$ cat src/rtl/cpu_pkg.sv
// Shared CPU definitions: datapath widths, the fetch queue entry type and the default reset PC.
package cpu_pkg;

  localparam int unsigned PC_W    = 64;
  localparam int unsigned INSTR_W = 32;

  localparam logic [PC_W-1:0] DEFAULT_RESET_PC = '0;

  typedef struct packed {
    logic [PC_W-1:0]    pc;
    logic [INSTR_W-1:0] instr;
  } fetch_entry_t;

  // Instructions are word aligned; low two address bits are always dropped.
  function automatic logic [PC_W-1:0] align_pc(input logic [PC_W-1:0] addr);
    return addr & ~PC_W'(3);
  endfunction

endpackage

$ cat src/rtl/adder_64bit.sv
// Plain 64-bit adder, wrap-around, no carry out.
module adder_64bit (
  input  logic [63:0] i_a,
  input  logic [63:0] i_b,
  output logic [63:0] o_sum
);

  assign o_sum = i_a + i_b;

endmodule

$ cat src/rtl/fetch_queue.sv
// DEPTH-entry circular buffer with push/pop/flush; head is zero whenever the buffer is empty.
module fetch_queue
  import cpu_pkg::*;
#(
  parameter type         T     = fetch_entry_t,
  parameter int unsigned DEPTH = 2
) (
  input  logic clk,
  input  logic reset,
  input  logic i_push,
  input  logic i_pop,
  input  logic i_flush,
  input  T     i_wdata,
  output T     o_head,
  output logic o_empty,
  output logic o_full
);

  localparam int unsigned PTR_W = (DEPTH > 1) ? $clog2(DEPTH) : 1;
  localparam int unsigned CNT_W = PTR_W + 1;

  T                 r_mem [DEPTH];
  logic [PTR_W-1:0] r_rd_ptr;
  logic [PTR_W-1:0] r_wr_ptr;
  logic [CNT_W-1:0] r_count;

  logic w_do_push;
  logic w_do_pop;

  // Flush overrides both ports; pop on an empty buffer is ignored.
  assign w_do_push = i_push & ~i_flush;
  assign w_do_pop  = i_pop & ~i_flush & ~o_empty;

  assign o_empty = (r_count == '0);
  assign o_full  = (r_count == CNT_W'(DEPTH));

  always_ff @(posedge clk or posedge reset) begin
    if (reset) begin
      r_rd_ptr <= '0;
      r_wr_ptr <= '0;
      r_count  <= '0;
    end else if (i_flush) begin
      r_rd_ptr <= '0;
      r_wr_ptr <= '0;
      r_count  <= '0;
    end else begin
      if (w_do_push) r_wr_ptr <= r_wr_ptr + PTR_W'(1);
      if (w_do_pop)  r_rd_ptr <= r_rd_ptr + PTR_W'(1);
      case ({w_do_push, w_do_pop})
        2'b10:   r_count <= r_count + CNT_W'(1);
        2'b01:   r_count <= r_count - CNT_W'(1);
        default: r_count <= r_count;
      endcase
    end
  end

  // Storage needs no reset: every read is gated by the count.
  always_ff @(posedge clk) begin
    if (w_do_push) r_mem[r_wr_ptr] <= i_wdata;
  end

  always_comb begin
    o_head = '0;
    if (!o_empty) o_head = r_mem[r_rd_ptr];
  end

endmodule

$ cat src/rtl/fetch_unit.sv
// Instruction-fetch front end: owns the PC, buffers {pc, instr} pairs and hands them to decode.
module fetch_unit
  import cpu_pkg::*;
#(
  parameter int unsigned     DEPTH    = 2,
  parameter logic [PC_W-1:0] RESET_PC = DEFAULT_RESET_PC
) (
  input  logic               clk,
  input  logic               reset,
  output logic [PC_W-1:0]    imem_addr,
  input  logic [INSTR_W-1:0] imem_instr,
  input  logic               redirect,
  input  logic [PC_W-1:0]    redirect_pc,
  output logic               out_valid,
  input  logic               out_ready,
  output logic [INSTR_W-1:0] out_instr,
  output logic [PC_W-1:0]    out_pc
);

  logic [PC_W-1:0] r_pc;
  logic [PC_W-1:0] w_pc_plus4;
  logic            w_empty;
  logic            w_full;
  logic            w_pop;
  logic            w_push;
  fetch_entry_t    w_wr_entry;
  fetch_entry_t    w_head;

  assign imem_addr = r_pc;

  // A full queue still accepts a fetch when decode drains the head in the same cycle.
  assign out_valid = ~w_empty & ~redirect;
  assign w_pop     = out_valid & out_ready;
  assign w_push    = ~redirect & (~w_full | w_pop);

  always_comb begin
    w_wr_entry       = '0;
    w_wr_entry.pc    = r_pc;
    w_wr_entry.instr = imem_instr;
  end

  adder_64bit u_pc_adder (
    .i_a   (r_pc),
    .i_b   (PC_W'(4)),
    .o_sum (w_pc_plus4)
  );

  always_ff @(posedge clk or posedge reset) begin
    if (reset) begin
      r_pc <= RESET_PC;
    end else if (redirect) begin
      r_pc <= align_pc(redirect_pc);
    end else if (w_push) begin
      r_pc <= w_pc_plus4;
    end
  end

  fetch_queue #(
    .T     (fetch_entry_t),
    .DEPTH (DEPTH)
  ) u_queue (
    .clk     (clk),
    .reset   (reset),
    .i_push  (w_push),
    .i_pop   (w_pop),
    .i_flush (redirect),
    .i_wdata (w_wr_entry),
    .o_head  (w_head),
    .o_empty (w_empty),
    .o_full  (w_full)
  );

  assign out_pc    = w_head.pc;
  assign out_instr = w_head.instr;

endmodule
$ cat config.mk
export PLATFORM = asap7
export DESIGN_NAME = fetch_unit
export DESIGN_NICKNAME = d
export VERILOG_FILES = /design/src/rtl/cpu_pkg.sv /design/src/rtl/adder_64bit.sv /design/src/rtl/fetch_queue.sv /design/src/rtl/fetch_unit.sv
export SDC_FILE = /design/constraint.sdc
export NUM_CORES = 1
export LEC_CHECK = 0
export ABC_CLOCK_PERIOD_IN_PS = 754
export BUFFER_PORTS_ARGS = -buffer_cell BUFx3_ASAP7_75t_R
export CAP_MARGIN = 0
export CORE_UTILIZATION = 40
export CORNER = BC
export DETAILED_ROUTE_END_ITERATION = 12
export HOLD_SLACK_MARGIN = 12.0
export PLACE_DENSITY = 0.57
export SKIP_CTS_REPAIR_TIMING = 1
export SYNTH_ARGS = -nofsm -noshare
export SYNTH_HDL_FRONTEND = slang
export SYNTH_HIERARCHICAL = 1
export SYNTH_MINIMUM_KEEP_SIZE = 0
export SYNTH_SLANG_ARGS = --single-unit
$ cat constraint.sdc
# times in ps, capacitances in fF
create_clock -name clk -period 754 [get_ports clk]
set_clock_uncertainty 5 [all_clocks]
set_input_delay 75.4 -clock clk [delete_from_list [all_inputs] [get_ports clk]]
set_output_delay 75.4 -clock clk [all_outputs]
set_load 0.5 [all_outputs]
* Word-level counts from Yosys, hierarchy flattened
Memories as Yosys holds them, arrays and structs flattened. Index checks and enable logic that the tools add are counted.
Cells by class: multiplexer cells 11, bitwise gates (word level) 10, reduce and logical (&&, ||, !) cells 5, add/sub/neg operators 5, equal/unequal tests 3
Operators by type and width (count):
- $mux 64 | 2
- $mux 96 | 1
- $add 64x3->64 const B | 1
- $and 1x1->1 | 6
- $mux 1 | 6
- $reduce_bool 2->1 | 3
- $eq 2x2->1 const B | 2
- $pmux 2 s2 | 1
- $not 1->1 | 3
- $reduce_bool 3->1 | 1
- $add 1x1->1 const B | 2
- $add 2x1->2 const B | 1
- $eq 2x1->1 const B | 1
- $logic_not 2->1 | 1
- $mux 2 | 1
- $sub 2x1->2 const B | 1
- $or 1x1->1 | 1
Storage, ports and cells: word-level logic and storage cells 39, bits in registers 68, memory bits (writable) 192, memories kept 1, bits of input ports 100
Memory list:
- u_queue.r_mem | words 2, bits a word 96, read ports 1, clocked after memory_dff 0, wr ports 1, RTL line fetch_queue.sv:22 | T r_mem [DEPTH];

* Logic depth before layout (Yosys ltp)
Gate-level depths: netlist (run 1).
depth in word-level cells 10, mapped depth 13, mapped depth without buffers 13

* Cells and area by module
The synthesis (run 1) kept the hierarchy.
Modules (own cells, without submodules):
- fetch_queue | times used 1, seq. area each 57.504 µm², area each 129.879 µm², cells each 991
- adder_64bit | times used 1, seq. area each 0.000 µm², area each 83.077 µm², cells each 740
- fetch_unit | times used 1, seq. area each 24.261 µm², area each 50.899 µm², cells each 358

* Worst setup path after synthesis (run 1)
Ideal clock, no wire load.
path type reg2reg, start point register r_pc[2] (netlist: imem_addr[2]), end point register r_pc[53] (netlist: imem_addr[53]), stages on the path, launching flop included 12, buffers on the path 0, library setup time 14.8 ps, slack 453.1 ps, data arrival time 281.1 ps, cell sequence DFFASRHQNx1 > INVx1 > AO222x2 > AND5x1 > OA211x2 > OA211x2 > OA21x2 > OA211x2 > AO221x1 > XOR2x2 > OR2x4 > AO22x1
Between the ends: word-level cells in the longest chain between the ends 3
RTL lines:
- start, declared | RTL line fetch_unit.sv:20 | logic [PC_W-1:0] r_pc;
- start signal, assigned | RTL line fetch_unit.sv:52 | r_pc <= align_pc(redirect_pc);
- start signal, assigned | RTL line fetch_unit.sv:54 | r_pc <= w_pc_plus4;
- $add 64x3->64 | RTL line adder_64bit.sv:8 | assign o_sum = i_a + i_b;
- named net w_pc_plus4[53] | RTL line fetch_unit.sv:21 | logic [PC_W-1:0] w_pc_plus4;
- $mux 64 | RTL line fetch_unit.sv:53 | end else if (w_push) begin
- $mux 64 | RTL line fetch_unit.sv:51 | end else if (redirect) begin
The timed path passes the listed nets, and every way through them passes these cells. The select of a mux whose other input is x is not followed. A chain may end at the register's enable or synchronous reset.

* Final worst setup path (run 1)
start point register u_queue.r_count[0], end point output out_pc[17]
Between the ends: word-level cells in the longest chain between the ends 2
RTL lines:
- start, declared | RTL line fetch_queue.sv:25 | logic [CNT_W-1:0] r_count;
- start signal, assigned | RTL line fetch_queue.sv:50 | 2'b10: r_count <= r_count + CNT_W'(1);
- start signal, assigned | RTL line fetch_queue.sv:51 | 2'b01: r_count <= r_count - CNT_W'(1);
- start signal, assigned | RTL line fetch_queue.sv:52 | default: r_count <= r_count;
- $logic_not 2->1 | RTL line fetch_queue.sv:34 | assign o_empty = (r_count == '0);
- $mux 96 | RTL line fetch_queue.sv:64 | if (!o_empty) o_head = r_mem[r_rd_ptr];
- end, declared | RTL line fetch_unit.sv:17 | output logic [PC_W-1:0] out_pc
Every way passes these cells.

==> impl_results.md, run 1 <==
* Status: finished clean
* Synthesized cell area at around 260 µm²
* Synth Flop Type: DFFHQNx1
* Final nets at 2,671
* Hold Path Class: in -> reg
* DP Wirelength at 4810 µm
* Area leader, netlist: DFFHQNx1
* Multi-input logic area at 161 µm²
* Chip width at approximately 28 µm
* Pwr dens at 11,400 nW/µm²
* Clk Latency, worst-skew pair at 68 ps
* Max_cap viols at 0
* Die area at 766 µm²
* Synth top area cells: DFFHQNx1, DFFASRHQNx1, AO21x1, AND2x2, XOR2x2
* Drt drc at 0
* H-tree depth at 1
* Row count at 94
* Clock Pin Slew Worst Setup and Hold Paths at 14 ps
* Post-DRT Antenna Nets at 0
* Via Count at 20,407
* Synth warn at 34
* Area share of the largest cell type after synthesis at 21.2%
* Total gr overflow at 0
* Routability cong. at 0.598
* Area grow syn2layout at 15.0%
* Vias in the first global route at 18,725
* M3 routed WL at roughly 3200 µm
* Hold slack at 15.2 ps
* Core ar. at 651 µm²
* Setup violations, final at 0
* First-pass GRT wire length at 10,100 µm
* First-pass iteration count of the detailed router at 4
* Final hold violations at 0
* Detailed Route WL at 6720 µm
* Fill count at 3,601
* Crit path DAT at 314 ps
* Worst slew pin tran at between 200 and 300 ps
* Final clock period utilization by the worst path at 52.4%
* Die H at 27.7 µm
* Synth async-reset ratio at 26.2%
* Clk sinks at 260
* Maximum vdd drop at 3490 µV
* Setup tns final at 0 ps
* Worst setup path class: reg -> out
* Routed M2 length at around 2800 µm
* Slew Viols, Final at 0
* Port-buffer cells at 258
* CTS tree: done
* Distinct cells, synth at 49
* Num CTS Buffers at 16
* DP Area at between 200 and 300 µm²
* Clock tree buffer depth at 3
* CTS root buf: BUFx8
* RSZ-0062 raised after global routing: no
* M4 wire length at 482 µm
* Ratio of cells with drive above 1 in the final layout at 40.9%
* Gate Count Post-Synth at 2,089
* Initial Util at 40.5%
* Fin crit period at 395 ps
* FF+latch count, synth at 260
* Total GRT Usage at 10.1%
* Dpl cells at about 2,800
* Startpoint types: flop
* WL/cell at about 2.4 µm
* Max_slew headroom at about 9.3%
* Reg area at 81.8 µm²
* Largest net degree at the start of global routing at 101
* CP max FO at 98
* Final Instance Area at 304 µm²
* P_leak at around 190 nW
* Max Freq at ~2500 MHz
* Most instantiated cells after synthesis: AO21x1, AND2x2, DFFHQNx1
* Util after Layout at a little under half
* Critical Path RT at approximately 670 ps
* Avg Inst Size Synth at 0.126 µm²
* Post-Layout Cell Count at 2,816
* Diode count at 0
* I/O pins at 261
* Initial DRC count at 525
* Sequential area share after synthesis at 31.0%
* Most frequent cell after synthesis: AO21x1
* Crit path capture type: output port
* Via-to-Cell Ratio at about 7.2
==> logic make-up after synthesis <==
| kind of cell | Yosys count | share of synthesized area (%) |
|---|---|---|
| flops | 260 | 31.0 |
| other cells | 3 | 0.0497 |
| xor+xnor | 123 | 7.49 |
| compound gates | 662 | 27.4 |
| fa+ha+maj | 60 | 3.01 |
| buf+inv | 317 | 8.18 |
| simple gates | 664 | 22.9 |
==> stage by stage <==
stage	power (mW)	setup WS, ps
6_report	3.45	359
5_1_grt	3.57	344
4_1_cts	3.42	363
3_5_place_dp	2.97	328
3_3_place_gp	2.96	325
2_1_floorplan	2.66	453
==> state kept, by name, indices dropped and copies added, names as in the netlist <==
| signal | cells |
|---|---|
| u_queue/r_mem | 192 |
| imem_addr | 64 |
| u_queue/r_count | 2 |
| u_queue/r_rd_ptr | 1 |
| u_queue/r_wr_ptr | 1 |
==> final cells by class <==
class | count | share of cell area, %
inverter | 181 | 2.64
tie | 303 | 4.37
tap | 236 | 2.27
clock buffer | 25 | 2.26
clock inverter | 3 | 0.0672
multi-input combinational | 1509 | 52.9
timing repair buffer | 299 | 8.58
sequential | 260 | 26.9
==> worst paths after layout <==
kind	from	end	slack [ps]	cells past startpoint
min in group asynchronous	reset	u_queue/r_count[0]	20	3
max in group asynchronous	reset	imem_addr[52]	622	4
hold reg to reg	u_queue/r_mem[1][89]	u_queue/r_mem[1][89]	40	2
hold / removal	redirect_pc[13]	imem_addr[13]	15	2
setup / recovery	u_queue/r_count[0]	out_pc[17]	359	4
setup reg to reg	u_queue/r_count[0]	u_queue/r_mem[1][55]	361	9
==> routing by layer <==
metal	vias up	GRT usage, %	share of wire (%)
M1	7980	-	-
M2	11207	24.3	41
M3	1026	20.7	48
M4	194	1.72	7.2
M5	0	2.51	3.9
M6	0	0	0
M7	-	0	0
==> layout by cell type, fill, tap and decap left out, drive strengths merged, types with 3 or more instances in the layout <==
cell	netlist	final
AO21	378	378
TIELO	1	230
OA211	119	119
OR4	7	7
XOR2	103	103
NOR3	3	3
AO22	5	5
OR3	12	12
AOI221	3	3
OA21	20	20
AND4	120	120
OAI21	5	5
DFFHQN	192	192
NAND2	107	107
INV	181	184
DFFASRHQN	68	68
XNOR2	20	20
AOI21	9	9
AO32	5	5
TIEHI	2	73
NOR2	104	104
AND3	72	72
AND2	201	201
AO31	8	8
BUF	136	324
AO221	40	40
MAJ	59	59
OA22	61	61
OR2	34	34
AOI211	5	5
==> critical path, stage by stage (launching register included) <==
cell and delay (ps):
DFFASRHQNx1 61, NAND2x2 10, BUFx3 53, OA211x2 68
BUFx3 15
==> report_power, final <==
group          internal [mW]  switching, mW  total (mW)
Combinational           1.12          0.891        2.02
Sequential             0.883         0.0997       0.983
Clock                  0.257          0.192       0.450
No activity file was read; power rests on OpenSTA's default activity.
==> run 2, diff against run 1 <==
--- a/config.mk
+++ b/config.mk
@@ -5,7 +5,8 @@
 export SDC_FILE = /design/constraint.sdc
 export NUM_CORES = 1
 export LEC_CHECK = 0
-export ABC_CLOCK_PERIOD_IN_PS = 754
+export ABC_AREA = 1
+export ABC_CLOCK_PERIOD_IN_PS = 410
 export BUFFER_PORTS_ARGS = -buffer_cell BUFx3_ASAP7_75t_R
 export CAP_MARGIN = 0
 export CORE_UTILIZATION = 40
==> constraint.sdc (replaced) <==
# times in ps, capacitances in fF
create_clock -name clk -period 410 [get_ports clk]
set_clock_uncertainty 5 [all_clocks]
set_input_delay 41 -clock clk [delete_from_list [all_inputs] [get_ports clk]]
set_output_delay 41 -clock clk [all_outputs]
set_load 0.5 [all_outputs]
==> run 2 against run 1 <==
  * Sequential share of layout area shrank 5.1 points
  * Power rose by 150%
  * Largest power group unchanged
  * Count of clock-buffer cells in the layout fell by 2
  * Routed wire length is 14% higher
  * Synthesized cell count up 34%
  * Critical endpoint is now out_pc[31]
  * Critical path depth grew 1
  * Clock power rose by 66%
  * First-iteration DRC count is 33% lower
  * Highest routed layer is now M7
==> impl_results.md, run 2 <==
* Worst setup path class: reg -> out
* Largest net degree at the start of global routing at 99 (-2.0%)
* Detailed Route WL at 7660 µm (+14%)
* Status: finished clean
* Area share of the largest cell type after synthesis at 17.5% (-3.7 points)
* Gate Count Post-Synth at 2,804 (+34%)
* Hold Crit Depth at 6 (+4)
* Port-buffer cells at 258 (unchanged)
* Initial Util at 40.4% (-0.17 points)
* M4 wire length at 572 µm (+19%)
* Most instantiated cells after synthesis: INVx1, NOR2x1, AO21x1
* CP max FO at 98 (unchanged)
* Number of flip-flops in the largest register at 192 (unchanged)
* Routed M2 length at 3250 µm (+18%)
* Post-DRT Antenna Nets at 0 (unchanged)
* Maximum vdd drop at 5710 µV (+63%)
* Clock tree buffer depth at 3 (unchanged)
* Avg Inst Size Synth at 0.114 µm² (-9.8%)
* Min-delay src: redirect_pc[44]
* Worst R2R End: u_queue/r_mem[1][1]
* Hold Path Class: in -> reg
* Synth warn at 34 (unchanged)
* Clk sinks at 260 (unchanged)
* Hold slack at 13.8 ps (-1.41 ps)
* Hold Path End: imem_addr[44]
* Area leader, netlist: DFFHQNx1
* Final hold violations at 0 (unchanged)
* Cell family with most CP delay: flip-flops
* Total GRT Usage at 9.85% (-0.29 points)
* Final Instance Area at 375 µm² (+23%)
* Final nets at 3,604 (+35%)
* Most common cell after layout, fill and taps aside: INVx1
* Fin crit period at 365 ps
* Max_cap viols at 0 (unchanged)
* Critical-path cell list: NAND2x2, BUFx6f, OA21x2, OA21x2, BUFx3
* Worst slew pin tran at 270 ps (-20.8 ps)
* Reg area at 81.8 µm² (unchanged)
* Crit-path slowest cell: DFFASRHQNx1
* Clock Pin Slew Worst Setup and Hold Paths at 17 ps (+3 ps)
* Num CTS Buffers at 16 (unchanged)
* Synth Flop Type: DFFHQNx1
* Synth async-reset ratio at 26.2% (unchanged)
* Distinct cells, synth at 36 (-27%)
* P_leak at 213 nW (+15%)
* Synthesized cell area at 319 µm² (+21%)
* Crit-path most repeated cell: OA21x2
* CTS tree: done
* First-pass GRT wire length at 11,600 µm (+15%)
* Sequential area share after synthesis at 25.6% (-5.4 points)
* Reg2reg setup slack at 89 ps (-272 ps)
* Slew Viols, Final at 0 (unchanged)
* Pwr dens at 22,900 nW/µm² (+100%)
* Via Count at 23,748 (+16%)
* Chip width at 30.3 µm (+9.3%)
* Die H at 30.3 µm (+9.3%)
* Total gr overflow at 0 (unchanged)
* Area grow syn2layout at 17.3%
* Most frequent cells in the layout: INVx1, NOR2x1, AO21x1, BUFx3, OAI21x1
* I/O pins at 261 (unchanged)
* RSZ-0062 raised after global routing: no
* Synth top area cells: DFFHQNx1, NOR2x1, OAI21x1, DFFASRHQNx1, AO21x1
* Multi-input logic area at 199 µm² (+24%)
* WL/cell at 2.03 µm (-15%)
* H-tree depth at 1 (unchanged)
* Startpoint types: flop
* Worst Reg-to-Reg Cells at 10 (+1)
* Drt drc at 0 (unchanged)
* Crit path DAT at 319 ps (+5 ps)
* Diode count at 0 (unchanged)
* Final clock period utilization by the worst path at 89.1%
* Die area at 916 µm² (+19%)
* Max_slew headroom at 15.8% (+6.5 points)
* FF+latch count, synth at 260 (unchanged)
* M3 routed WL at 3660 µm (+14%)
* DP Area at 353 µm² (+20%)
* CP bufs+invs at 2 (unchanged)
* Fill count at 4,432 (+23%)
* Ratio of cells with drive above 1 in the final layout at 30.8% (-10 points)
* Vias in the first global route at 21,238 (+13%)
* DP Wirelength at 6210 µm (+29%)
* Critical Path RT at 364 ps (-310 ps)
* CTS root buf: BUFx8
* Clk Latency, worst-skew pair at 68 ps (about the same)
* Setup tns final at 0 ps (unchanged)
* First-pass iteration count of the detailed router at 4 (unchanged)
* Row count at 104 (+11%)
* Setup violations, final at 0 (unchanged)
* Routability cong. at 0.616 (+3.0%)
* Initial DRC count at 353 (-33%)
* Max Freq at 2740 MHz
* Core ar. at 792 µm² (+22%)
* Biggest register: u_queue/r_mem
* FF-to-FF Start: u_queue/r_count[0]
* Crit-path max cell delay at 58 ps (-11 ps)
* Via-to-Cell Ratio at 6.29 (-13%)
* Most frequent cell after synthesis: INVx1
* Crit path capture type: output port
run 2: cell types whose count changed in the layout (fill, tap and decap cells not counted), sizes merged, moves of 172 or more:
cell / delta
INV: +404
NOR2: +354
OAI21: +243
NAND2: +222
BUF: +200
AND2: -180
OA21: +172
run 2: how the worst max path moves through the flow:
stage / slack, ps / end / cells past startpoint / from
2_1_floorplan: 146 / imem_addr[41] / 14 / imem_addr[21]
3_3_place_gp: 101 / u_queue/r_mem[1][6] / 10 / u_queue/r_count[0]
3_5_place_dp: 97 / u_queue/r_mem[1][6] / 10 / u_queue/r_count[0]
4_1_cts: 78 / out_pc[37] / 5 / u_queue/r_count[1]
5_1_grt: 43 / out_pc[38] / 5 / u_queue/r_count[1]
6_report: 45 / out_pc[31] / 5 / u_queue/r_count[1]
run 2: final cells by class:
class / instances / share of cell area (%)
tie: 286 / 3.34
clock buffer: 23 / 1.53
timing repair buffer: 501 / 11.1
tap: 261 / 2.03
sequential: 260 / 21.8
multi-input combinational: 1854 / 53.0
clock inverter: 5 / 0.163
inverter: 584 / 6.98
run 2: worst min-delay path, delay by kind of cell:
family | cells | cell delay, ps
AO/OA/AOI/OAI | 2 | 20
buffers and inverters | 4 | 38
run 2: metrics by stage:
stage | cells | util, % | power (mW) | setup WS (ps)
after detailed placement | 3536 | 44.6 | 7.70 | 97.2
after global placement | 3536 | 44.6 | 7.66 | 101
after global routing | 3774 | 47.3 | 8.92 | 43.5
final | 3774 | 47.3 | 8.57 | 44.7
after CTS | 3564 | 45.4 | 8.45 | 77.6
after floorplan | 3087 | - | 6.79 | 146
run 2: cell families (layout without fill, tap and decap cells):
group           count (synthesis)  after routing  synth area share (%)
fa+ha+maj                       1              1                0.0639
other cells                     3            286                0.0411
compound gates                882            882                  28.7
flops                         260            260                  25.6
buf+inv                       687           1113                  12.2
xor+xnor                      128            128                  6.45
simple gates                  843            843                  26.9
run 2: layer usage:
layer / global-route usage [%] / vias to the layer above / part of all wire, %
M2: 24.1 / 12892 / 42
M5: 1.55 / 2 / 2.1
M6: 0 / 2 / 0
M1: - / 9746 / -
M7: 0.0965 / - / 0.10
M3: 19.6 / 940 / 48
M4: 2.43 / 166 / 7.5
run 2: power by group:
group	leakage (nW)	internal (mW)	switching [mW]	total (mW)
clock	5.89	0.392	0.357	0.749
combinational	169	2.49	3.39	5.88
sequential	38.2	1.81	0.137	1.94
